**src/rtl/seq_event_logger.sv**
```systemverilog
// seq_event_logger: edge-detects Y1/Y2, timestamps each event into an FWFT FIFO, keeps counters.
// Optional registered irq output when EVT_IRQ_EN is defined.
module seq_event_logger #(
    parameter int DEPTH      = 4,
    parameter int TS_W       = 8,
    parameter int CNT_W      = 4,
    parameter int IRQ_THRESH = 2
) (
    input  logic             clk,
    input  logic             reset,
    input  logic             Y1,
    input  logic             Y2,
    input  logic             clear,
    output logic             evt_valid,
    input  logic             evt_ready,
    output logic [1:0]       evt_src,
    output logic [TS_W-1:0]  evt_ts,
    output logic [CNT_W-1:0] count1,
    output logic [CNT_W-1:0] count2,
    output logic [CNT_W-1:0] drop_cnt,
    output logic             overflow,
    output logic             fifo_full,
    output logic             fifo_empty
`ifdef EVT_IRQ_EN
    ,
    output logic             irq
`endif
);
    localparam int AW = $clog2(DEPTH);
    localparam logic [AW:0] OCC_FULL = (AW+1)'(DEPTH);
    localparam logic [AW:0] OCC_IRQ = (AW+1)'(IRQ_THRESH);
    localparam logic [CNT_W-1:0] CNT_MAX = '1;

    logic y1_q, y2_q, rise1, rise2, push, pop, accept, drop;
    logic [TS_W-1:0] ts;
    logic [AW-1:0] wptr, rptr;
    logic [AW:0] occ;
    logic [1:0] src_mem [DEPTH];
    logic [TS_W-1:0] ts_mem [DEPTH];

    // A full FIFO still accepts a push when the head leaves in the same cycle
    always_comb begin
        rise1 = Y1 & ~y1_q;
        rise2 = Y2 & ~y2_q;
        push = (rise1 | rise2) & ~clear;
        pop = evt_valid & evt_ready & ~clear;
        accept = push & (~fifo_full | pop);
        drop = push & fifo_full & ~pop;
    end

    assign evt_valid = occ != '0;
    assign fifo_empty = ~evt_valid;
    assign fifo_full = occ == OCC_FULL;
    assign evt_src = evt_valid ? src_mem[rptr] : '0;
    assign evt_ts = evt_valid ? ts_mem[rptr] : '0;

    always_ff @(posedge clk) begin
        if (accept) begin
            src_mem[wptr] <= {rise2, rise1};
            ts_mem[wptr] <= ts;
        end
    end

    always_ff @(posedge clk or negedge reset) begin
        if (!reset) begin
            y1_q <= 1'b0;
            y2_q <= 1'b0;
            ts <= '0;
            wptr <= '0;
            rptr <= '0;
            occ <= '0;
            count1 <= '0;
            count2 <= '0;
            drop_cnt <= '0;
            overflow <= 1'b0;
        end else begin
            y1_q <= Y1;
            y2_q <= Y2;
            if (clear) begin
                ts <= '0;
                wptr <= '0;
                rptr <= '0;
                occ <= '0;
                count1 <= '0;
                count2 <= '0;
                drop_cnt <= '0;
                overflow <= 1'b0;
            end else begin
                ts <= ts + 1'b1;
                if (accept) wptr <= wptr + 1'b1;
                if (pop) rptr <= rptr + 1'b1;
                if (accept != pop) occ <= accept ? occ + 1'b1 : occ - 1'b1;
                if (rise1 && count1 != CNT_MAX) count1 <= count1 + 1'b1;
                if (rise2 && count2 != CNT_MAX) count2 <= count2 + 1'b1;
                if (drop && drop_cnt != CNT_MAX) drop_cnt <= drop_cnt + 1'b1;
                if (drop) overflow <= 1'b1;
            end
        end
    end

`ifdef EVT_IRQ_EN
    always_ff @(posedge clk or negedge reset) begin
        if (!reset) irq <= 1'b0;
        else irq <= clear ? 1'b0 : (occ >= OCC_IRQ) | overflow;
    end
`endif
endmodule

```
**config.mk**
```make
export PLATFORM = asap7
export DESIGN_NAME = seq_event_logger
export DESIGN_NICKNAME = d
export VERILOG_FILES = /design/src/rtl/seq_event_logger.sv
export SDC_FILE = /design/constraint.sdc
export NUM_CORES = 1
export LEC_CHECK = 0
export ABC_AREA = 1
export BUFFER_PORTS_ARGS = -buffer_cell BUFx4_ASAP7_75t_R
export CAP_MARGIN = 20
export CELL_PAD_IN_SITES_DETAIL_PLACEMENT = 0
export CELL_PAD_IN_SITES_GLOBAL_PLACEMENT = 2
export CORE_UTILIZATION = 30
export CORNER = TC
export DETAILED_ROUTE_END_ITERATION = 10
export PLACE_DENSITY = 0.72
export SLEW_MARGIN = 10
export SYNTH_ARGS = -nofsm -noshare
export SYNTH_HDL_FRONTEND = slang
export SYNTH_SLANG_ARGS = --single-unit
```
**constraint.sdc**
```tcl
# times in ps, capacitances in fF
create_clock -name clk -period 335 [get_ports clk]
set_input_delay 100.5 -clock clk [delete_from_list [all_inputs] [get_ports clk]]
set_output_delay 100.5 -clock clk [all_outputs]
set_load 2 [all_outputs]
```
**asap7_excerpts/config.mk**
```make
# Excerpt of asap7/config.mk
# A value set with ?= is a default, which the design's own settings replace.
export DONT_USE_CELLS          = *x1p*_ASAP7* *xp*_ASAP7*
export DONT_USE_CELLS          += SDF* ICG*
export IO_PLACER_H             ?= M4
export IO_PLACER_V             ?= M5
export PLACE_DENSITY ?= 0.60
export MIN_ROUTING_LAYER       ?= M2
export MIN_CLK_ROUTING_LAYER   ?= M4
export MAX_ROUTING_LAYER       ?= M7
```
**asap7_excerpts/tech.lef**
```lef
# Excerpt of asap7/lef/asap7_tech_1x_201209.lef
LAYER M1
  TYPE ROUTING ;
  DIRECTION VERTICAL ;
  PITCH 0.036 ;
  WIDTH 0.018 ;
END M1
LAYER M2
  TYPE ROUTING ;
  DIRECTION HORIZONTAL ;
  WIDTH 0.018 ;
  PITCH 0.045 0.036 ;
END M2
LAYER M3
  TYPE ROUTING ;
  DIRECTION VERTICAL ;
  PITCH 0.036 ;
  WIDTH 0.018 ;
END M3
LAYER M4
  TYPE ROUTING ;
  DIRECTION HORIZONTAL ;
  PITCH 0.048 ;
  WIDTH 0.024 ;
END M4
LAYER M5
  TYPE ROUTING ;
  DIRECTION VERTICAL ;
  PITCH 0.048 ;
  WIDTH 0.024 ;
END M5
LAYER M6
  TYPE ROUTING ;
  DIRECTION HORIZONTAL ;
  PITCH 0.064 ;
  WIDTH 0.032 ;
END M6
LAYER M7
  TYPE ROUTING ;
  DIRECTION VERTICAL ;
  PITCH 0.064 ;
  WIDTH 0.032 ;
  TYPE ROUTING ;
  DIRECTION VERTICAL ;
END M7
# Excerpt of asap7/lef/asap7sc7p5t_28_R_1x_220121a.lef
SITE asap7sc7p5t
  CLASS CORE ;
  SIZE 0.054 BY 0.270 ;
END asap7sc7p5t
```
**asap7_excerpts/setRC.tcl**
```tcl
# Excerpt of asap7/setRC.tcl
# kohm/um and fF/um, for estimates until the routed wires are extracted.
set_layer_rc -layer M2 -resistance 4.62311E-02 -capacitance 1.84542E-01
set_layer_rc -layer M3 -resistance 3.63251E-02 -capacitance 1.53955E-01
set_layer_rc -layer M4 -resistance 2.03083E-02 -capacitance 1.89434E-01
set_layer_rc -layer M5 -resistance 1.93005E-02 -capacitance 1.71593E-01
set_layer_rc -layer M6 -resistance 1.18619E-02 -capacitance 1.76146E-01
set_layer_rc -layer M7 -resistance 1.25311E-02 -capacitance 1.47030E-01
set_wire_rc -signal -resistance 3.23151E-02 -capacitance 1.73323E-01
set_wire_rc -clock -resistance 5.13971E-02 -capacitance 1.44549E-01
```
**asap7_excerpts/cells.lib**
```liberty
/* Parts of the Liberty data used for synthesis and timing (excerpt, values as in the source). It
   holds, for a selection of cell families, the type with the most instances after synthesis of the
   first run. It also covers part of the worst setup path after layout of the first run. Some of
   that path's arcs have their delay table, in full. Of an arc's conditions, only those that set its
   delay on the path are kept. The other tables are samples, cut to their first index points. Units
   and nominal conditions, the same in each file, are given once. Everything else is left out. */
/* asap7/lib/NLDM/asap7sc7p5t_AO_RVT_TT_nldm_211120.lib.gz */
library (asap7sc7p5t_AO_RVT_TT_nldm_211120) {
  delay_model : table_lookup;
  capacitive_load_unit (1,ff);
  leakage_power_unit : "1pW";
  time_unit : "1ps";
  voltage_unit : "1V";
  nom_temperature : 25;
  nom_voltage : 0.7;
  operating_conditions (PVT_0P7V_25C) {
    process : 1;
    temperature : 25;
    voltage : 0.7;
  }
  lu_table_template (delay_template_7x7_x1) {
    variable_1 : input_net_transition;
    variable_2 : total_output_net_capacitance;
  }
  cell (AO21x1_ASAP7_75t_R) {
    area : 0.08748;
    leakage_power () {
      value : 121.333;
    }
    pin (Y) {
      direction : output;
      function : "(A1 * A2) + (B)";
      timing () {
        related_pin : "B";
        timing_sense : positive_unate;
        timing_type : combinational;
        when : "(!A1 * A2)";
        cell_fall (delay_template_7x7_x1) {
          index_1 ("5, 10, 20, 40, 80, 160, 320");
          index_2 ("0.72, 1.44, 2.88, 5.76, 11.52, 23.04, 46.08");
          values ( \
            "20.81, 23.8612, 29.1279, 38.7999, 57.5879, 94.9455, 169.559", \
            "22.0584, 25.1099, 30.3734, 40.0511, 58.8442, 96.2096, 170.819", \
            "24.6174, 27.6486, 32.9208, 42.6057, 61.4042, 98.7667, 173.379", \
            "28.9417, 32.0751, 37.433, 47.1668, 65.987, 103.329, 177.942", \
            "35.149, 38.4277, 43.9538, 53.8348, 72.8262, 110.203, 184.794", \
            "44.1108, 47.6239, 53.3742, 63.4855, 82.4563, 120.003, 194.66", \
            "57.3373, 61.3034, 67.5283, 77.9373, 96.9572, 134.506, 209.271" \
          );
        }
      }
    }
    pin (A1) {
      direction : input;
      capacitance : 0.556025;
    }
    pin (A2) {
      direction : input;
      capacitance : 0.57002;
    }
    pin (B) {
      direction : input;
      capacitance : 0.570737;
    }
  }
}
/* asap7/lib/NLDM/asap7sc7p5t_INVBUF_RVT_TT_nldm_220122.lib.gz */
library (asap7sc7p5t_INVBUF_RVT_TT_nldm_211120) {
  cell (INVx1_ASAP7_75t_R) {
    area : 0.04374;
    leakage_power () {
      value : 51.1588;
    }
    pin (Y) {
      direction : output;
      function : "!A";
    }
    pin (A) {
      direction : input;
      capacitance : 0.619928;
    }
  }
}
/* asap7/lib/NLDM/asap7sc7p5t_OA_RVT_TT_nldm_211120.lib.gz */
library (asap7sc7p5t_OA_RVT_TT_nldm_211120) {
  power_lut_template (power_template_7x7_x1) {
    variable_1 : input_transition_time;
    variable_2 : total_output_net_capacitance;
  }
  cell (OA21x2_ASAP7_75t_R) {
    area : 0.10206;
    leakage_power () {
      value : 177.822;
    }
    pin (Y) {
      direction : output;
      function : "(A1 * B) + (A2 * B)";
      internal_power () {
        related_pin : "B";
        when : "(!A1 * A2)";
        rise_power (power_template_7x7_x1) {
          index_1 ("5, 10, 20");
          index_2 ("1.44, 2.88, 5.76");
          values ( \
            "0.171632, 0.179926, 0.188341", \
            "0.167973, 0.176017, 0.184647", \
            "0.163838, 0.167562, 0.176935" \
          );
        }
      }
    }
    pin (A1) {
      direction : input;
      capacitance : 0.554684;
    }
    pin (A2) {
      direction : input;
      capacitance : 0.584891;
    }
    pin (B) {
      direction : input;
      capacitance : 0.572654;
    }
  }
}
/* asap7/lib/NLDM/asap7sc7p5t_SEQ_RVT_TT_nldm_220123.lib */
library (asap7sc7p5t_SEQ_RVT_TT_nldm_220123) {
  lu_table_template (delay_template_7x7) {
    variable_1 : input_net_transition;
    variable_2 : total_output_net_capacitance;
  }
  power_lut_template (passive_power_template_7x1) {
    variable_1 : input_transition_time;
  }
  cell (DFFASRHQNx1_ASAP7_75t_R) {
    area : 0.37908;
    pin (QN) {
      direction : output;
      function : "IQN";
      timing () {
        related_pin : "CLK";
        timing_sense : non_unate;
        timing_type : rising_edge;
        cell_fall (delay_template_7x7) {
          index_1 ("5, 10, 20, 40, 80, 160, 320");
          index_2 ("0.72, 1.44, 2.88, 5.76, 11.52, 23.04, 46.08");
          values ( \
            "52.3163, 58.133, 67.2161, 80.6453, 102.26, 141.037, 216.121", \
            "54.0278, 59.8579, 68.9454, 82.3745, 103.994, 142.767, 217.848", \
            "57.3852, 63.2169, 72.3062, 85.7377, 107.359, 146.133, 221.215", \
            "63.0432, 68.8819, 77.9739, 91.4094, 113.046, 151.79, 226.828", \
            "71.2421, 77.1001, 86.1947, 99.6339, 121.274, 160.028, 235.072", \
            "82.509, 88.3227, 97.4044, 110.844, 132.466, 171.227, 246.26", \
            "97.6352, 103.419, 112.47, 125.896, 147.549, 186.348, 261.403" \
          );
        }
      }
    }
    pin (CLK) {
      direction : input;
      capacitance : 0.462899;
    }
    pin (D) {
      direction : input;
      capacitance : 0.561679;
    }
    pin (RESETN) {
      direction : input;
      capacitance : 0.73979;
    }
    pin (SETN) {
      direction : input;
      capacitance : 1.07945;
    }
    ff (IQN,IQNN) {
      clear : "!SETN";
      clocked_on : "CLK";
      next_state : "!D";
      preset : "!RESETN";
    }
  }
  cell (DFFHQNx1_ASAP7_75t_R) {
    area : 0.2916;
    leakage_power () {
      value : 229.737;
    }
    pin (QN) {
      direction : output;
      function : "IQN";
    }
    pin (CLK) {
      direction : input;
      capacitance : 0.474736;
      internal_power () {
        when : "(!D * !QN)";
        fall_power (passive_power_template_7x1) {
          index_1 ("5, 10, 20");
          values ( \
            "0.573837, 0.570405, 0.564506" \
          );
        }
      }
    }
    pin (D) {
      direction : input;
      capacitance : 0.558822;
    }
    ff (IQN,IQNN) {
      clocked_on : "CLK";
      next_state : "!D";
    }
  }
}
/* asap7/lib/NLDM/asap7sc7p5t_SIMPLE_RVT_TT_nldm_211120.lib.gz */
library (asap7sc7p5t_SIMPLE_RVT_TT_nldm_211120) {
  cell (NAND2x1_ASAP7_75t_R) {
    area : 0.08748;
    leakage_power () {
      value : 91.2355;
    }
    pin (Y) {
      direction : output;
      function : "(!A) + (!B)";
    }
    pin (A) {
      direction : input;
      capacitance : 0.990183;
    }
    pin (B) {
      direction : input;
      capacitance : 0.990331;
    }
  }
}
```
== The excerpt's cells in the synthesized netlist of the first run ==
Instances and area
  OA21x2: count 55, area of all instances 5.613 um^2
  AO21x1: count 50, area of all instances 4.374 um^2
  NAND2x1: count 49, area of all instances 4.287 um^2
  DFFHQNx1: count 40, area of all instances 11.664 um^2
  INVx1: count 38, area of all instances 1.662 um^2
  DFFASRHQNx1: count 30, area of all instances 11.372 um^2
  other types (17): count 90, area of all instances 9.696 um^2
  total: count 352, area of all instances 48.668 um^2

== Slew, load and delay along the final worst setup path of the first run ==
With extracted wires. A load is pins plus wire; the timer also models wire resistance, so a delay can differ from the table's value at that load.
Start of the path
  path kind: register -> output
  launch clock arrival: 62.5 ps
Arcs
  DFFASRHQNx1: arc CLK to QN, edges rise to fall, input wire delay 0.0 ps, input transition 22.7 ps, load capacitance 2.56 fF, arc delay 71.0 ps
  BUFx6f: arc A to Y, edges fall to fall, input wire delay 0.1 ps, input transition 36.3 ps, load capacitance 18.78 fF, arc delay 34.6 ps
  AO21x1: arc A2 to Y, edges fall to fall, input wire delay 3.0 ps, input transition 30.9 ps, load capacitance 0.63 fF, arc delay 25.6 ps
  AO21x1: arc B to Y, edges fall to fall, input wire delay 0.0 ps, input transition 9.8 ps, load capacitance 1.22 fF, arc delay 24.1 ps
  AOI21x1: arc A1 to Y, edges fall to rise, input wire delay 0.1 ps, input transition 13.4 ps, load capacitance 1.26 fF, arc delay 14.0 ps
  BUFx4: arc A to Y, edges rise to rise, input wire delay 0.2 ps, input transition 20.1 ps, load capacitance 2.15 fF, arc delay 28.0 ps
End of the path
  arrival: 263.5 ps
  data required time: 234.5 ps
  path slack: -29.0 ps

==> results of run 1 <==
## per-layer routing
metal | up-vias | share of wire | track usage
M3 | 111 | 0.48 | 0.1128
M1 | 1289 | - | -
M4 | 22 | 0.062 | 0.02001
M7 | - | 0 | 0
M6 | 0 | 0 | 0
M2 | 1828 | 0.44 | 0.1338
M5 | 0 | 0.024 | 0.02027
## through the flow
step,setup WS [ps],utilization
after global placement,20.90,0.3557
final,-29.03,0.3789
after detailed placement,18.10,0.3557
after CTS,-32.43,0.3784
after global routing,-40.25,0.3789
after floorplan,17.07,-
## repair_timing
action	in CTS	in global routing
pin swaps	1	1
setup endpoints to repair	12	11
cloned	3	0
resized for setup	22	3
endpoints found under the hold margin	0	0
setup buffers	6	0
## logic make-up after synthesis
group | share of synthesized area
buf+inv | 0.07040
other cells | 0.0008987
xor+xnor | 0.01648
compound gates | 0.2741
flops | 0.4733
simple gates | 0.1648
## registers in the layout, summed over array words and instances (netlist names)
name / flops
src_mem: 8
count2: 4
rptr: 2
y1_q: 1
occ: 3
ts_mem: 32
wptr: 2
drop_cnt: 4
ts: 8
y2_q: 1
count1: 4
overflow: 1
## cells in the mapped netlist (all sizes together)
cell / count
DFFHQN: 40
OAI21: 5
NAND2: 52
INV: 38
AOI21: 18
TIEHI: 1
OA21: 55
AOI211: 3
BUF: 18
NAND3: 1
OAI22: 1
XOR2: 5
AO21: 50
DFFASRHQN: 30
OR3: 7
AND2: 2
NOR2: 17
AND3: 9
## final timing paths
| kind | startpoint | to | slack [ps] | depth (start not counted) |
|---|---|---|---|---|
| max in group asynchronous | reset | ts[7] | 261 | 1 |
| hold / removal | Y2 | y2_q | 43 | 1 |
| min in group asynchronous | reset | rptr[0] | 44 | 1 |
| setup / recovery | rptr[0] | evt_ts[7] | -29 | 5 |
| hold reg to reg | overflow | overflow | 58 | 1 |
| setup reg to reg | occ[1] | occ[0] | 25 | 11 |
## power groups by stage
| stage | Clock, uW | Sequential (uW) | Combinational, uW |
|---|---|---|---|
| 3_3_place_gp | 0 | 387 | 432 |
| 2_1_floorplan | 0 | 384 | 331 |
| 6_report | 226 | 378 | 479 |
| 5_1_grt | 237 | 383 | 504 |
| 3_5_place_dp | 0 | 388 | 434 |
| 4_1_cts | 229 | 379 | 481 |
## area by class of cell
| type | instances | area (sq um) |
|---|---|---|
| Multi-Input combinational cell | 225 | 22.22 |
| Sequential cell | 70 | 23.04 |
| Tap cell | 92 | 2.683 |
| Inverter | 38 | 1.735 |
| Fill cell | 804 | 97.89 |
| Clock buffer | 14 | 2.187 |
| Tie cell | 30 | 1.312 |
| Clock inverter | 2 | 0.1895 |
| Timing Repair Buffer | 60 | 6.357 |
==> flow_results.xml, run 1 <==
<?xml version="1.0" encoding="UTF-8"?>
<metrics>
  <group name="sta">
    <metric name="finalWorstPathRequiredPeriod" unit="ps">364.0</metric>
    <metric name="final.setup_skew" unit="ps">4.177</metric>
    <metric name="hold_viol" unit="">0</metric>
    <metric name="finalWorstSetupSlack" unit="ps">-29.03</metric>
    <metric name="grt_setup_unrepaired" unit="">yes</metric>
    <metric name="timing.hold.ws" unit="ps">42.96</metric>
    <metric name="setup_total_negative_slack" unit="ps">-247.1</metric>
    <metric name="setup_viol" unit="">10</metric>
    <metric name="final_max_slew_viol_count" unit="">0</metric>
    <metric name="final_min_period_over_clock_period" unit="">1.087</metric>
    <metric name="fmax" unit="MHz">2747</metric>
    <metric name="timing_worst_slew_pin_value" unit="ps">82.47</metric>
    <metric name="slew_headroom" unit="">0.7423</metric>
  </group>
  <group name="clocking">
    <metric name="cts_made_buffers" unit="">9</metric>
    <metric name="cts.sink_count" unit="">70</metric>
    <metric name="clk_latency" unit="ps">64</metric>
    <metric name="max-clock-path-buffers" unit="">2</metric>
    <metric name="tritoncts" unit="">built</metric>
    <metric name="cts.reportedPaths.clkPinSlew" unit="ps">24</metric>
    <metric name="clock_tree.root_cell" unit="">BUFx4_ASAP7_75t_R</metric>
    <metric name="cts_hold_repair.buffers" unit="">0</metric>
    <metric name="cts_max_level" unit="">3</metric>
  </group>
  <group name="global_route">
    <metric name="total_track_usage" unit="">0.05858</metric>
    <metric name="grt_first_pass_wirelength" unit="mm">1.546</metric>
    <metric name="vias_in_the_first_global_route" unit="">3008</metric>
    <metric name="globalRouteOverflowTotal" unit="">0</metric>
    <metric name="grt_max_degree" unit="">31</metric>
  </group>
  <group name="place">
    <metric name="detailed_place_hpwl" unit="um">628.6</metric>
    <metric name="routabilityCongestion" unit="">0.5148</metric>
    <metric name="dpl-instance-area" unit="sq um">56.06</metric>
    <metric name="port_buffers" unit="">31</metric>
    <metric name="placedCellCount" unit="">506</metric>
  </group>
  <group name="finish">
    <metric name="most_common_library_cell_in_the_layout_ignoring_fill_and_taps" unit="">OA21x2_ASAP7_75t_R</metric>
    <metric name="mostFrequentLayoutCells" unit="">55 x OA21x2_ASAP7_75t_R, 50 x AO21x1_ASAP7_75t_R, 49 x NAND2x1_ASAP7_75t_R</metric>
    <metric name="antenna_cells" unit="">0</metric>
    <metric name="share_of_layout_cells_above_drive_strength_1" unit="">0.3371</metric>
    <metric name="finalInstanceArea" unit="sq um">59.72</metric>
    <metric name="area_growth_syn_to_layout" unit="%">22.71</metric>
    <metric name="final-instance-count-excl-fill" unit="">531</metric>
    <metric name="finish.net_count" unit="">440</metric>
  </group>
  <group name="power">
    <metric name="p_sw" unit="uW">353.4</metric>
    <metric name="vdd_drop_max" unit="mV">3.709</metric>
    <metric name="pwr_density_cell" unit="nW/um^2">18140</metric>
    <metric name="power.combinational.fraction" unit="">0.442</metric>
    <metric name="share_clk_of_total_power" unit="">0.208</metric>
    <metric name="power.share.switching" unit="">0.3262</metric>
    <metric name="totalPowerFinal" unit="uW">1083</metric>
    <metric name="power_frac_seq" unit="">0.349</metric>
    <metric name="cell_internal_pwr" unit="uW">729.9</metric>
    <metric name="leakage" unit="uW">0.04977</metric>
  </group>
  <group name="setup_path">
    <metric name="launching_element_type_of_the_critical_path" unit="">flip-flop</metric>
    <metric name="crit_buf_inv" unit="">2</metric>
    <metric name="critical_path_class" unit="">reg2out</metric>
    <metric name="cpMostUsedCell" unit="">AO21x1_ASAP7_75t_R</metric>
    <metric name="timing.critical_path.to_type" unit="">primary output</metric>
    <metric name="timing.critical_path.max_delay_family" unit="">flip-flops</metric>
    <metric name="slowest_cell_on_the_critical_path" unit="">DFFASRHQNx1_ASAP7_75t_R</metric>
    <metric name="crit_path_max_incr_delay" unit="ps">71</metric>
    <metric name="cp.required" unit="ps">235</metric>
    <metric name="worst_ep_arrival_time" unit="ps">264</metric>
    <metric name="cp_max_fo" unit="">22</metric>
    <metric name="crit_chain" unit="">BUFx6f, AO21x1, AO21x1, AOI21x1, BUFx4</metric>
  </group>
  <group name="min_path">
    <metric name="min-delay-path-class" unit="">in2reg</metric>
  </group>
  <group name="die">
    <metric name="row_count" unit="">46</metric>
    <metric name="floorplan.die_area" unit="sq um">217.2</metric>
    <metric name="chipWidth" unit="um">14.74</metric>
    <metric name="die_h" unit="um">14.74</metric>
    <metric name="io_pins" unit="">32</metric>
    <metric name="core-area" unit="sq um">157.6</metric>
    <metric name="initial_utilization" unit="">0.3088</metric>
  </group>
  <group name="routing">
    <metric name="detail_route.wirelength" unit="um">970</metric>
    <metric name="drt_iter0_markers" unit="">31</metric>
    <metric name="wire_per_inst" unit="um">1.827</metric>
    <metric name="routed-wl-m3" unit="um">463</metric>
    <metric name="antenna_violation_net_count_after_detailed_routing" unit="">0</metric>
    <metric name="detailroute.wirelength.m4" unit="um">60</metric>
    <metric name="viasPerCell" unit="">6.121</metric>
    <metric name="detailroute.via_count" unit="">3250</metric>
    <metric name="drt-pass1-iter-count" unit="">2</metric>
    <metric name="detail_route.drc_violations" unit="">0</metric>
    <metric name="routedLengthm2" unit="um">424</metric>
  </group>
  <group name="yosys">
    <metric name="yosysSeqAreaShare" unit="">0.4733</metric>
    <metric name="post_synth_inst_count" unit="">352</metric>
    <metric name="netlist-cell-type-count" unit="">23</metric>
    <metric name="top_cell_type_s_share_of_synthesized_area" unit="">0.2397</metric>
    <metric name="cell_area_after_synthesis" unit="sq um">48.67</metric>
    <metric name="synthesis.yosys.warnings" unit="">1</metric>
    <metric name="synthDominantAreaCellType" unit="">DFFHQNx1_ASAP7_75t_R</metric>
    <metric name="syn-mean-instance-area" unit="sq um">0.1383</metric>
    <metric name="synth_area_leaders" unit="">DFFHQNx1_ASAP7_75t_R 24%, DFFASRHQNx1_ASAP7_75t_R 23%, OA21x2_ASAP7_75t_R 12%</metric>
    <metric name="yosys_register_bits" unit="">70</metric>
  </group>
  <group name="flow_run">
    <metric name="drv_cap" unit="">0</metric>
  </group>
  <group name="status">
    <metric name="run_status" unit="">complete, but fails checks</metric>
    <metric name="violations" unit="">setup timing</metric>
  </group>
</metrics>
Note: power is estimated with default switching activity, not from simulation.
==> run 2, diff against run 1 <==
--- a/config.mk
+++ b/config.mk
@@ -5,7 +5,6 @@
 export SDC_FILE = /design/constraint.sdc
 export NUM_CORES = 1
 export LEC_CHECK = 0
-export ABC_AREA = 1
 export BUFFER_PORTS_ARGS = -buffer_cell BUFx4_ASAP7_75t_R
 export CAP_MARGIN = 20
 export CELL_PAD_IN_SITES_DETAIL_PLACEMENT = 0
@@ -13,7 +12,7 @@
 export CORE_UTILIZATION = 30
 export CORNER = TC
 export DETAILED_ROUTE_END_ITERATION = 10
-export PLACE_DENSITY = 0.72
+export PLACE_DENSITY = 0.71
 export SLEW_MARGIN = 10
 export SYNTH_ARGS = -nofsm -noshare
 export SYNTH_HDL_FRONTEND = slang
==> run 2 against run 1 <==
Compared with the run above: first-iteration DRC count grew to 2.6 times the previous value; sequential share of layout area is 2.9 points lower; the flow still finishes with violations (setup timing); global-route usage is 0.091 points higher; largest cell class is now multi-input gates; combinational power is 72% lower; count of clock-buffer cells in the layout is 2 lower; register-to-register slack better by 13 ps; synthesized cell count is 7.4% higher.
==> flow_results.xml, run 2 <==
<?xml version="1.0" encoding="UTF-8"?>
<metrics>
  <group name="status">
    <metric name="violations" unit="">setup timing</metric>
    <metric name="run_status" unit="">complete, but fails checks</metric>
  </group>
  <group name="sta">
    <metric name="timing_worst_slew_pin_value" unit="ps">79.34</metric>
    <metric name="slew_headroom" unit="">0.7521</metric>
    <metric name="final_min_period_over_clock_period" unit="">1.092</metric>
    <metric name="finalWorstPathRequiredPeriod" unit="ps">365.7</metric>
    <metric name="hold_viol" unit="">0</metric>
    <metric name="setup_viol" unit="">10</metric>
    <metric name="final_max_slew_viol_count" unit="">0</metric>
    <metric name="final.setup_skew" unit="ps">4.242</metric>
    <metric name="timing.hold.ws" unit="ps">44.69</metric>
    <metric name="finalWorstSetupSlack" unit="ps">-30.69</metric>
    <metric name="fmax" unit="MHz">2735</metric>
    <metric name="setup_total_negative_slack" unit="ps">-295.4</metric>
    <metric name="grt_setup_unrepaired" unit="">yes</metric>
  </group>
  <group name="routing">
    <metric name="antenna_violation_net_count_after_detailed_routing" unit="">0</metric>
    <metric name="drt-pass1-iter-count" unit="">4</metric>
    <metric name="wire_per_inst" unit="um">2.011</metric>
    <metric name="detail_route.wirelength" unit="mm">1.102</metric>
    <metric name="drt_iter0_markers" unit="">82</metric>
    <metric name="viasPerCell" unit="">6.801</metric>
    <metric name="detailroute.via_count" unit="">3727</metric>
    <metric name="detail_route.drc_violations" unit="">0</metric>
  </group>
  <group name="min_path">
    <metric name="min-delay-path-class" unit="">in2async</metric>
  </group>
  <group name="setup_path">
    <metric name="worstRegToRegCells" unit="">7</metric>
    <metric name="crit_buf_inv" unit="">3</metric>
    <metric name="cp_max_fo" unit="">5</metric>
    <metric name="r2r_end" unit="">ts_mem[3][4]</metric>
    <metric name="worst_ep_arrival_time" unit="ps">265</metric>
    <metric name="launching_element_type_of_the_critical_path" unit="">flip-flop</metric>
    <metric name="critical_path_class" unit="">reg2out</metric>
    <metric name="r2r-start" unit="">occ[0]</metric>
    <metric name="reg2reg_slack" unit="ps">38</metric>
    <metric name="cp.required" unit="ps">235</metric>
    <metric name="crit_path_max_incr_delay" unit="ps">61</metric>
    <metric name="cpMostUsedCell" unit="">BUFx6f_ASAP7_75t_R</metric>
    <metric name="crit_chain" unit="">BUFx6f, BUFx12f, NAND2x1, OA211x2, OA21x2, BUFx6f</metric>
    <metric name="slowest_cell_on_the_critical_path" unit="">DFFASRHQNx1_ASAP7_75t_R</metric>
    <metric name="timing.critical_path.max_delay_family" unit="">buffers and inverters</metric>
    <metric name="timing.critical_path.to_type" unit="">primary output</metric>
  </group>
  <group name="power">
    <metric name="vdd_drop_max" unit="mV">2.309</metric>
    <metric name="leakage" unit="uW">0.05737</metric>
    <metric name="pwr_density_cell" unit="nW/um^2">10420</metric>
  </group>
  <group name="clocking">
    <metric name="cts_hold_repair.buffers" unit="">0</metric>
    <metric name="tritoncts" unit="">built</metric>
    <metric name="cts_max_level" unit="">3</metric>
    <metric name="cts_made_buffers" unit="">9</metric>
    <metric name="clk_latency" unit="ps">64</metric>
    <metric name="max-clock-path-buffers" unit="">2</metric>
    <metric name="cts.sink_count" unit="">70</metric>
    <metric name="cts.reportedPaths.clkPinSlew" unit="ps">25</metric>
    <metric name="clock_tree.root_cell" unit="">BUFx4_ASAP7_75t_R</metric>
  </group>
  <group name="finish">
    <metric name="registers.top_by_ff_count" unit="">ts_mem</metric>
    <metric name="largest_register_ffs" unit="">32</metric>
    <metric name="most_common_library_cell_in_the_layout_ignoring_fill_and_taps" unit="">AOI21x1_ASAP7_75t_R</metric>
    <metric name="fillCellCount" unit="">836</metric>
    <metric name="mostFrequentLayoutCells" unit="">42 x AOI21x1_ASAP7_75t_R, 40 x INVx1_ASAP7_75t_R, 40 x DFFHQNx1_ASAP7_75t_R</metric>
    <metric name="largest_registers" unit="">ts_mem: 32 flops, src_mem: 8 flops, ts: 8 flops</metric>
    <metric name="area_growth_syn_to_layout" unit="%">22.06</metric>
    <metric name="postLayoutCoreUtil" unit="">0.3764</metric>
    <metric name="final-instance-count-excl-fill" unit="">548</metric>
    <metric name="antenna_cells" unit="">0</metric>
    <metric name="finish.net_count" unit="">453</metric>
    <metric name="share_of_layout_cells_above_drive_strength_1" unit="">0.3119</metric>
  </group>
  <group name="die">
    <metric name="core-area" unit="sq um">171.5</metric>
    <metric name="io_pins" unit="">32</metric>
    <metric name="initial_utilization" unit="">0.3083</metric>
    <metric name="chipWidth" unit="um">15.27</metric>
    <metric name="row_count" unit="">48</metric>
    <metric name="floorplan.die_area" unit="sq um">233.3</metric>
    <metric name="die_h" unit="um">15.27</metric>
  </group>
  <group name="yosys">
    <metric name="area_share_of_fa_ha_maj_cells_after_synthesis" unit="">0</metric>
    <metric name="yosysMostFrequentCell" unit="">AOI21x1_ASAP7_75t_R</metric>
    <metric name="yosysSeqAreaShare" unit="">0.4357</metric>
    <metric name="ys_async_sr_fraction" unit="">0.4286</metric>
    <metric name="post_synth_inst_count" unit="">378</metric>
    <metric name="synthesis.yosys.warnings" unit="">1</metric>
    <metric name="netlist-cell-type-count" unit="">36</metric>
    <metric name="synth_xor_xnor_area_share" unit="">0.01213</metric>
    <metric name="synth_compound_gate_area_share" unit="">0.2413</metric>
    <metric name="synthDominantAreaCellType" unit="">DFFHQNx1_ASAP7_75t_R</metric>
    <metric name="yosys_register_bits" unit="">70</metric>
    <metric name="synth_area_leaders" unit="">DFFHQNx1_ASAP7_75t_R 22%, DFFASRHQNx1_ASAP7_75t_R 22%, AOI21x1_ASAP7_75t_R 9.3%</metric>
    <metric name="cell_area_after_synthesis" unit="sq um">52.87</metric>
    <metric name="netlist_top_cells_count" unit="">42 x AOI21x1_ASAP7_75t_R, 40 x DFFHQNx1_ASAP7_75t_R, 40 x INVx1_ASAP7_75t_R, 39 x AND4x1_ASAP7_75t_R, 30 x DFFASRHQNx1_ASAP7_75t_R</metric>
    <metric name="syn-mean-instance-area" unit="sq um">0.1399</metric>
    <metric name="synthSimpleGateAreaFrac" unit="">0.2272</metric>
    <metric name="top_cell_type_s_share_of_synthesized_area" unit="">0.2206</metric>
    <metric name="combinational_family_with_the_most_area_after_synthesis" unit="">compound AO/OA/AOI/OAI gates</metric>
    <metric name="ys_dominant_reg_cell" unit="">DFFHQNx1_ASAP7_75t_R</metric>
  </group>
  <group name="place">
    <metric name="detailed_place_hpwl" unit="um">746.2</metric>
    <metric name="placedCellCount" unit="">520</metric>
    <metric name="dp_slack" unit="ps">23.18</metric>
    <metric name="port_buffers" unit="">31</metric>
    <metric name="routabilityCongestion" unit="">0.5377</metric>
  </group>
  <group name="global_route">
    <metric name="grt_max_degree" unit="">37</metric>
    <metric name="globalRouteOverflowTotal" unit="">0</metric>
    <metric name="total_track_usage" unit="">0.05950</metric>
    <metric name="grt_first_pass_wirelength" unit="mm">1.739</metric>
    <metric name="vias_in_the_first_global_route" unit="">3419</metric>
  </group>
  <group name="flow_run">
    <metric name="drv_cap" unit="">0</metric>
  </group>
</metrics>
-- run 2: changes by cell type after synthesis, sizes merged, moves of 11 or more --
cell   delta
AND4     +39
AO21     -37
BUF      +11
OA21     -39
NAND2    -24
AOI21    +24
OA211    +26
-- run 2: worst max-delay path by stage --
| stage | from | to | slack, ps | depth (start not counted) |
|---|---|---|---|---|
| 2_1_floorplan | occ[0] | evt_src[0] | 44 | 3 |
| 3_3_place_gp | clear | ts_mem[2][6] | 25 | 6 |
| 3_5_place_dp | Y1 | wptr[1] | 23 | 6 |
| 4_1_cts | rptr[0] | evt_ts[2] | -35 | 6 |
| 5_1_grt | rptr[0] | evt_ts[2] | -39 | 6 |
| 6_report | rptr[0] | evt_ts[0] | -31 | 6 |
-- run 2: area by class of cell --
type,instances,area (sq um),area share
Clock buffer,12,1.997,0.03095
Inverter,41,1.852,0.02869
Tap cell,96,2.799,0.04338
Clock inverter,4,0.6853,0.01062
Multi-Input combinational cell,238,25.70,0.3983
Timing Repair Buffer,57,7.144,0.1107
Sequential cell,70,23.04,0.3570
Tie cell,30,1.312,0.02033
-- run 2: report_power, final --
group          internal [uW]  switching (uW)
logic                   70.8            61.2
registers                272            34.5
clock network            129             105
total                    471             201
-- run 2: metal layers --
| layer | global-route usage | vias up | wire, um |
|---|---|---|---|
| M7 | 0 | - | 0 |
| M6 | 0 | 0 | 0 |
| M5 | 0.02270 | 0 | 29 |
| M4 | 0.01838 | 31 | 76 |
| M3 | 0.1085 | 178 | 506 |
| M2 | 0.1429 | 2060 | 489 |
| M1 | - | 1458 | - |
-- run 2: cell families (layout without fill, tap and decap cells) --
kind of cell / after synthesis / after routing
xor gates and xnor gates: 4 / 4
other: 1 / 30
DFF: 70 / 70
AOI/OAI and AO/OA: 109 / 109
buffers and inverters: 70 / 114
and+or+nand+nor: 124 / 125
-- run 2: metrics by stage --
step	cell area (sq um)	power, uW
finish	64.53	672.3
global route	64.53	694.3
CTS	63.77	674.0
detailed placement	59.06	435.5
global placement	59.06	433.8
floorplan	54.14	411.6
-- run 2: timing repair --
item | 4_1_cts | 5_1_grt
gates resized for setup | 37 | 3
cloned | 4 | 1
pin swaps | 8 | 10
setup buffers | 2 | 5
setup endpoints to repair | 12 | 13
==> run 3, diff against run 2 <==
--- a/config.mk
+++ b/config.mk
@@ -11,8 +11,9 @@
 export CELL_PAD_IN_SITES_GLOBAL_PLACEMENT = 2
 export CORE_UTILIZATION = 30
 export CORNER = TC
+export CTS_BUF_LIST = BUFx16f_ASAP7_75t_R
 export DETAILED_ROUTE_END_ITERATION = 10
-export PLACE_DENSITY = 0.71
+export PLACE_DENSITY_LB_ADDON = 0.1
 export SLEW_MARGIN = 10
 export SYNTH_ARGS = -nofsm -noshare
 export SYNTH_HDL_FRONTEND = slang
==> constraint.sdc (replaced) <==
# times in ps, capacitances in fF
create_clock -name clk -period 420 [get_ports clk]
set_input_delay 126 -clock clk [delete_from_list [all_inputs] [get_ports clk]]
set_output_delay 126 -clock clk [all_outputs]
set_load 2 [all_outputs]
==> run 3 against run 2 <==
Compared with the run above: the flow now finishes without violations; cell count down 3.6%; non-clock buffer count shrank 19; setup slack gained 55 ps; die area did not move; sequential cell count stayed put; critical path depth is 3 lower; via count down 3.3%; hold slack gained 8.7 ps; total power fell by 14%; register-to-register slack better by 85 ps; design area down 4.5%; global-route usage rose by 0.27 points; critical path type unchanged; largest power group unchanged.
==> flow_results.xml, run 3 (same netlist as run 2, synthesis figures left out) <==
<?xml version="1.0" encoding="UTF-8"?>
<metrics>
  <group name="die">
    <metric name="die_h" unit="um">15.27</metric>
    <metric name="floorplan.die_area" unit="sq um">233.3</metric>
    <metric name="initial_utilization" unit="">0.3083</metric>
    <metric name="core-area" unit="sq um">171.5</metric>
    <metric name="row_count" unit="">48</metric>
    <metric name="chipWidth" unit="um">15.27</metric>
    <metric name="io_pins" unit="">32</metric>
  </group>
  <group name="place">
    <metric name="dp_slack" unit="ps">53.06</metric>
    <metric name="routabilityCongestion" unit="">0.5263</metric>
    <metric name="detailed_place_hpwl" unit="um">798.9</metric>
    <metric name="port_buffers" unit="">31</metric>
  </group>
  <group name="setup_path">
    <metric name="cp.required" unit="ps">294</metric>
    <metric name="crit_chain" unit="">NAND3x1, OA21x2, BUFx4</metric>
    <metric name="crit_buf_inv" unit="">1</metric>
    <metric name="critical_path_class" unit="">reg2out</metric>
    <metric name="slowest_cell_on_the_critical_path" unit="">DFFASRHQNx1_ASAP7_75t_R</metric>
    <metric name="cp_max_fo" unit="">14</metric>
    <metric name="launching_element_type_of_the_critical_path" unit="">flip-flop</metric>
    <metric name="timing.critical_path.max_delay_family" unit="">flip-flops</metric>
    <metric name="worst_ep_arrival_time" unit="ps">270</metric>
    <metric name="crit_path_max_incr_delay" unit="ps">83</metric>
    <metric name="timing.critical_path.to_type" unit="">primary output</metric>
  </group>
  <group name="global_route">
    <metric name="grt_first_pass_wirelength" unit="mm">1.794</metric>
    <metric name="globalRouteOverflowTotal" unit="">0</metric>
    <metric name="grt_max_degree" unit="">42</metric>
    <metric name="vias_in_the_first_global_route" unit="">3417</metric>
    <metric name="total_track_usage" unit="">0.06218</metric>
  </group>
  <group name="sta">
    <metric name="grt_setup_unrepaired" unit="">no</metric>
    <metric name="timing.hold.ws" unit="ps">53.39</metric>
    <metric name="timing_worst_slew_pin_value" unit="ps">120.8</metric>
    <metric name="finalWorstSetupSlack" unit="ps">23.98</metric>
    <metric name="setup_total_negative_slack" unit="ps">0</metric>
    <metric name="final.setup_skew" unit="ps">3.363</metric>
    <metric name="final_min_period_over_clock_period" unit="">0.9429</metric>
    <metric name="hold_viol" unit="">0</metric>
    <metric name="setup_viol" unit="">0</metric>
    <metric name="fmax" unit="MHz">2525</metric>
    <metric name="slew_headroom" unit="">0.6225</metric>
    <metric name="finalWorstPathRequiredPeriod" unit="ps">396.0</metric>
    <metric name="final_max_slew_viol_count" unit="">0</metric>
  </group>
  <group name="routing">
    <metric name="routedLengthm2" unit="um">515</metric>
    <metric name="drt-pass1-iter-count" unit="">4</metric>
    <metric name="detail_route.drc_violations" unit="">0</metric>
    <metric name="detailroute.via_count" unit="">3603</metric>
    <metric name="viasPerCell" unit="">6.824</metric>
    <metric name="drt_iter0_markers" unit="">93</metric>
    <metric name="wire_per_inst" unit="um">2.131</metric>
    <metric name="detail_route.wirelength" unit="mm">1.125</metric>
    <metric name="antenna_violation_net_count_after_detailed_routing" unit="">0</metric>
    <metric name="routed-wl-m3" unit="um">511</metric>
    <metric name="detailroute.wirelength.m4" unit="um">70</metric>
  </group>
  <group name="clocking">
    <metric name="cts.sink_count" unit="">70</metric>
    <metric name="cts.reportedPaths.clkPinSlew" unit="ps">10</metric>
    <metric name="tritoncts" unit="">built</metric>
    <metric name="post_cts.repair.setup_buffers" unit="">0</metric>
    <metric name="cts_made_buffers" unit="">9</metric>
    <metric name="ctsResizeCount" unit="">0</metric>
    <metric name="cts_hold_repair.buffers" unit="">0</metric>
    <metric name="clock_tree.root_cell" unit="">BUFx16f_ASAP7_75t_R</metric>
    <metric name="cts_max_level" unit="">3</metric>
    <metric name="clk_latency" unit="ps">48</metric>
    <metric name="max-clock-path-buffers" unit="">2</metric>
  </group>
  <group name="finish">
    <metric name="finish.net_count" unit="">433</metric>
    <metric name="share_of_layout_cells_above_drive_strength_1" unit="">0.2708</metric>
    <metric name="fillCellCount" unit="">841</metric>
    <metric name="most_common_library_cell_in_the_layout_ignoring_fill_and_taps" unit="">INVx1_ASAP7_75t_R</metric>
    <metric name="postLayoutCoreUtil" unit="">0.3594</metric>
    <metric name="antenna_cells" unit="">0</metric>
    <metric name="mostFrequentLayoutCells" unit="">44 x INVx1_ASAP7_75t_R, 42 x AOI21x1_ASAP7_75t_R, 40 x DFFHQNx1_ASAP7_75t_R</metric>
    <metric name="area_growth_syn_to_layout" unit="%">16.55</metric>
    <metric name="largest_register_ffs" unit="">32</metric>
    <metric name="largest_registers" unit="">ts_mem: 32 flops, src_mem: 8 flops, ts: 8 flops</metric>
    <metric name="registers.top_by_ff_count" unit="">ts_mem</metric>
  </group>
  <group name="power">
    <metric name="leakage" unit="uW">0.05059</metric>
    <metric name="vdd_drop_max" unit="mV">2.152</metric>
    <metric name="pwr_density_cell" unit="nW/um^2">9356</metric>
  </group>
  <group name="min_path">
    <metric name="min-delay-path-class" unit="">reg2reg</metric>
  </group>
  <group name="status">
    <metric name="run_status" unit="">finished, final reports clean</metric>
  </group>
  <group name="flow_run">
    <metric name="drv_cap" unit="">0</metric>
  </group>
</metrics>
run 3: cell types whose count changed in the layout (fill, tap and decap cells not counted), sizes merged:
| cell | before | now |
|---|---|---|
| BUF | 69 | 47 |
| INV | 44 | 48 |
| CKINVDC | 1 | 0 |
| NAND3 | 2 | 1 |
run 3: cell type report:
| cell class | instances | area [sq um] | share of cell area |
|---|---|---|---|
| Multi-Input combinational cell | 237 | 25.41 | 0.4124 |
| Sequential cell | 70 | 23.04 | 0.3739 |
| Timing Repair Buffer | 38 | 3.951 | 0.06413 |
| Clock buffer | 9 | 2.887 | 0.04685 |
| Tap cell | 96 | 2.799 | 0.04543 |
| Inverter | 41 | 1.852 | 0.03005 |
| Tie cell | 30 | 1.312 | 0.02130 |
| Clock inverter | 7 | 0.3645 | 0.005916 |
run 3: layer usage:
| metal | up-vias | GRT usage | part of all wire |
|---|---|---|---|
| M6 | 0 | 0 | 0 |
| M5 | 0 | 0.02073 | 0.024 |
| M3 | 144 | 0.1123 | 0.45 |
| M1 | 1417 | - | - |
| M4 | 25 | 0.01992 | 0.062 |
| M2 | 2017 | 0.1527 | 0.46 |
| M7 | - | 0 | 0 |
run 3: final timing paths:
kind | startpoint | to | slack, ps | depth (start not counted)
max | occ[0] | evt_ts[3] | 24 | 3
min | ts_mem[3][7] | ts_mem[3][7] | 53 | 1
max reg2reg | occ[1] | src_mem[0][0] | 124 | 6
min reg2reg | ts_mem[3][7] | ts_mem[3][7] | 53 | 1
max in group asynchronous | reset | ts[3] | 301 | 1
min in group asynchronous | reset | count2[3] | 91 | 1
run 3: metrics by stage:
step	cell area (sq um)	instances	power, uW
final	61.62	528	576.5
after global routing	61.62	528	596.3
after CTS	61.62	528	580.9
after detailed placement	58.36	512	346.0
after global placement	58.36	512	345.0
after floorplan	54.14	407	328.3
run 3: report_power, final:
part	internal (uW)	switching (uW)
sequential	220	28.4
combinational	48.0	44.6
clock	150	85.3
run 3: worst register-to-register path: stages (launching register included):
cell and delay, ps:
DFFASRHQNx1_ASAP7_75t_R 63, BUFx3_ASAP7_75t_R 33, NAND2x2_ASAP7_75t_R 22, AO211x2_ASAP7_75t_R 64, BUFx6f_ASAP7_75t_R 50, AND4x1_ASAP7_75t_R 43
AOI21x1_ASAP7_75t_R 11
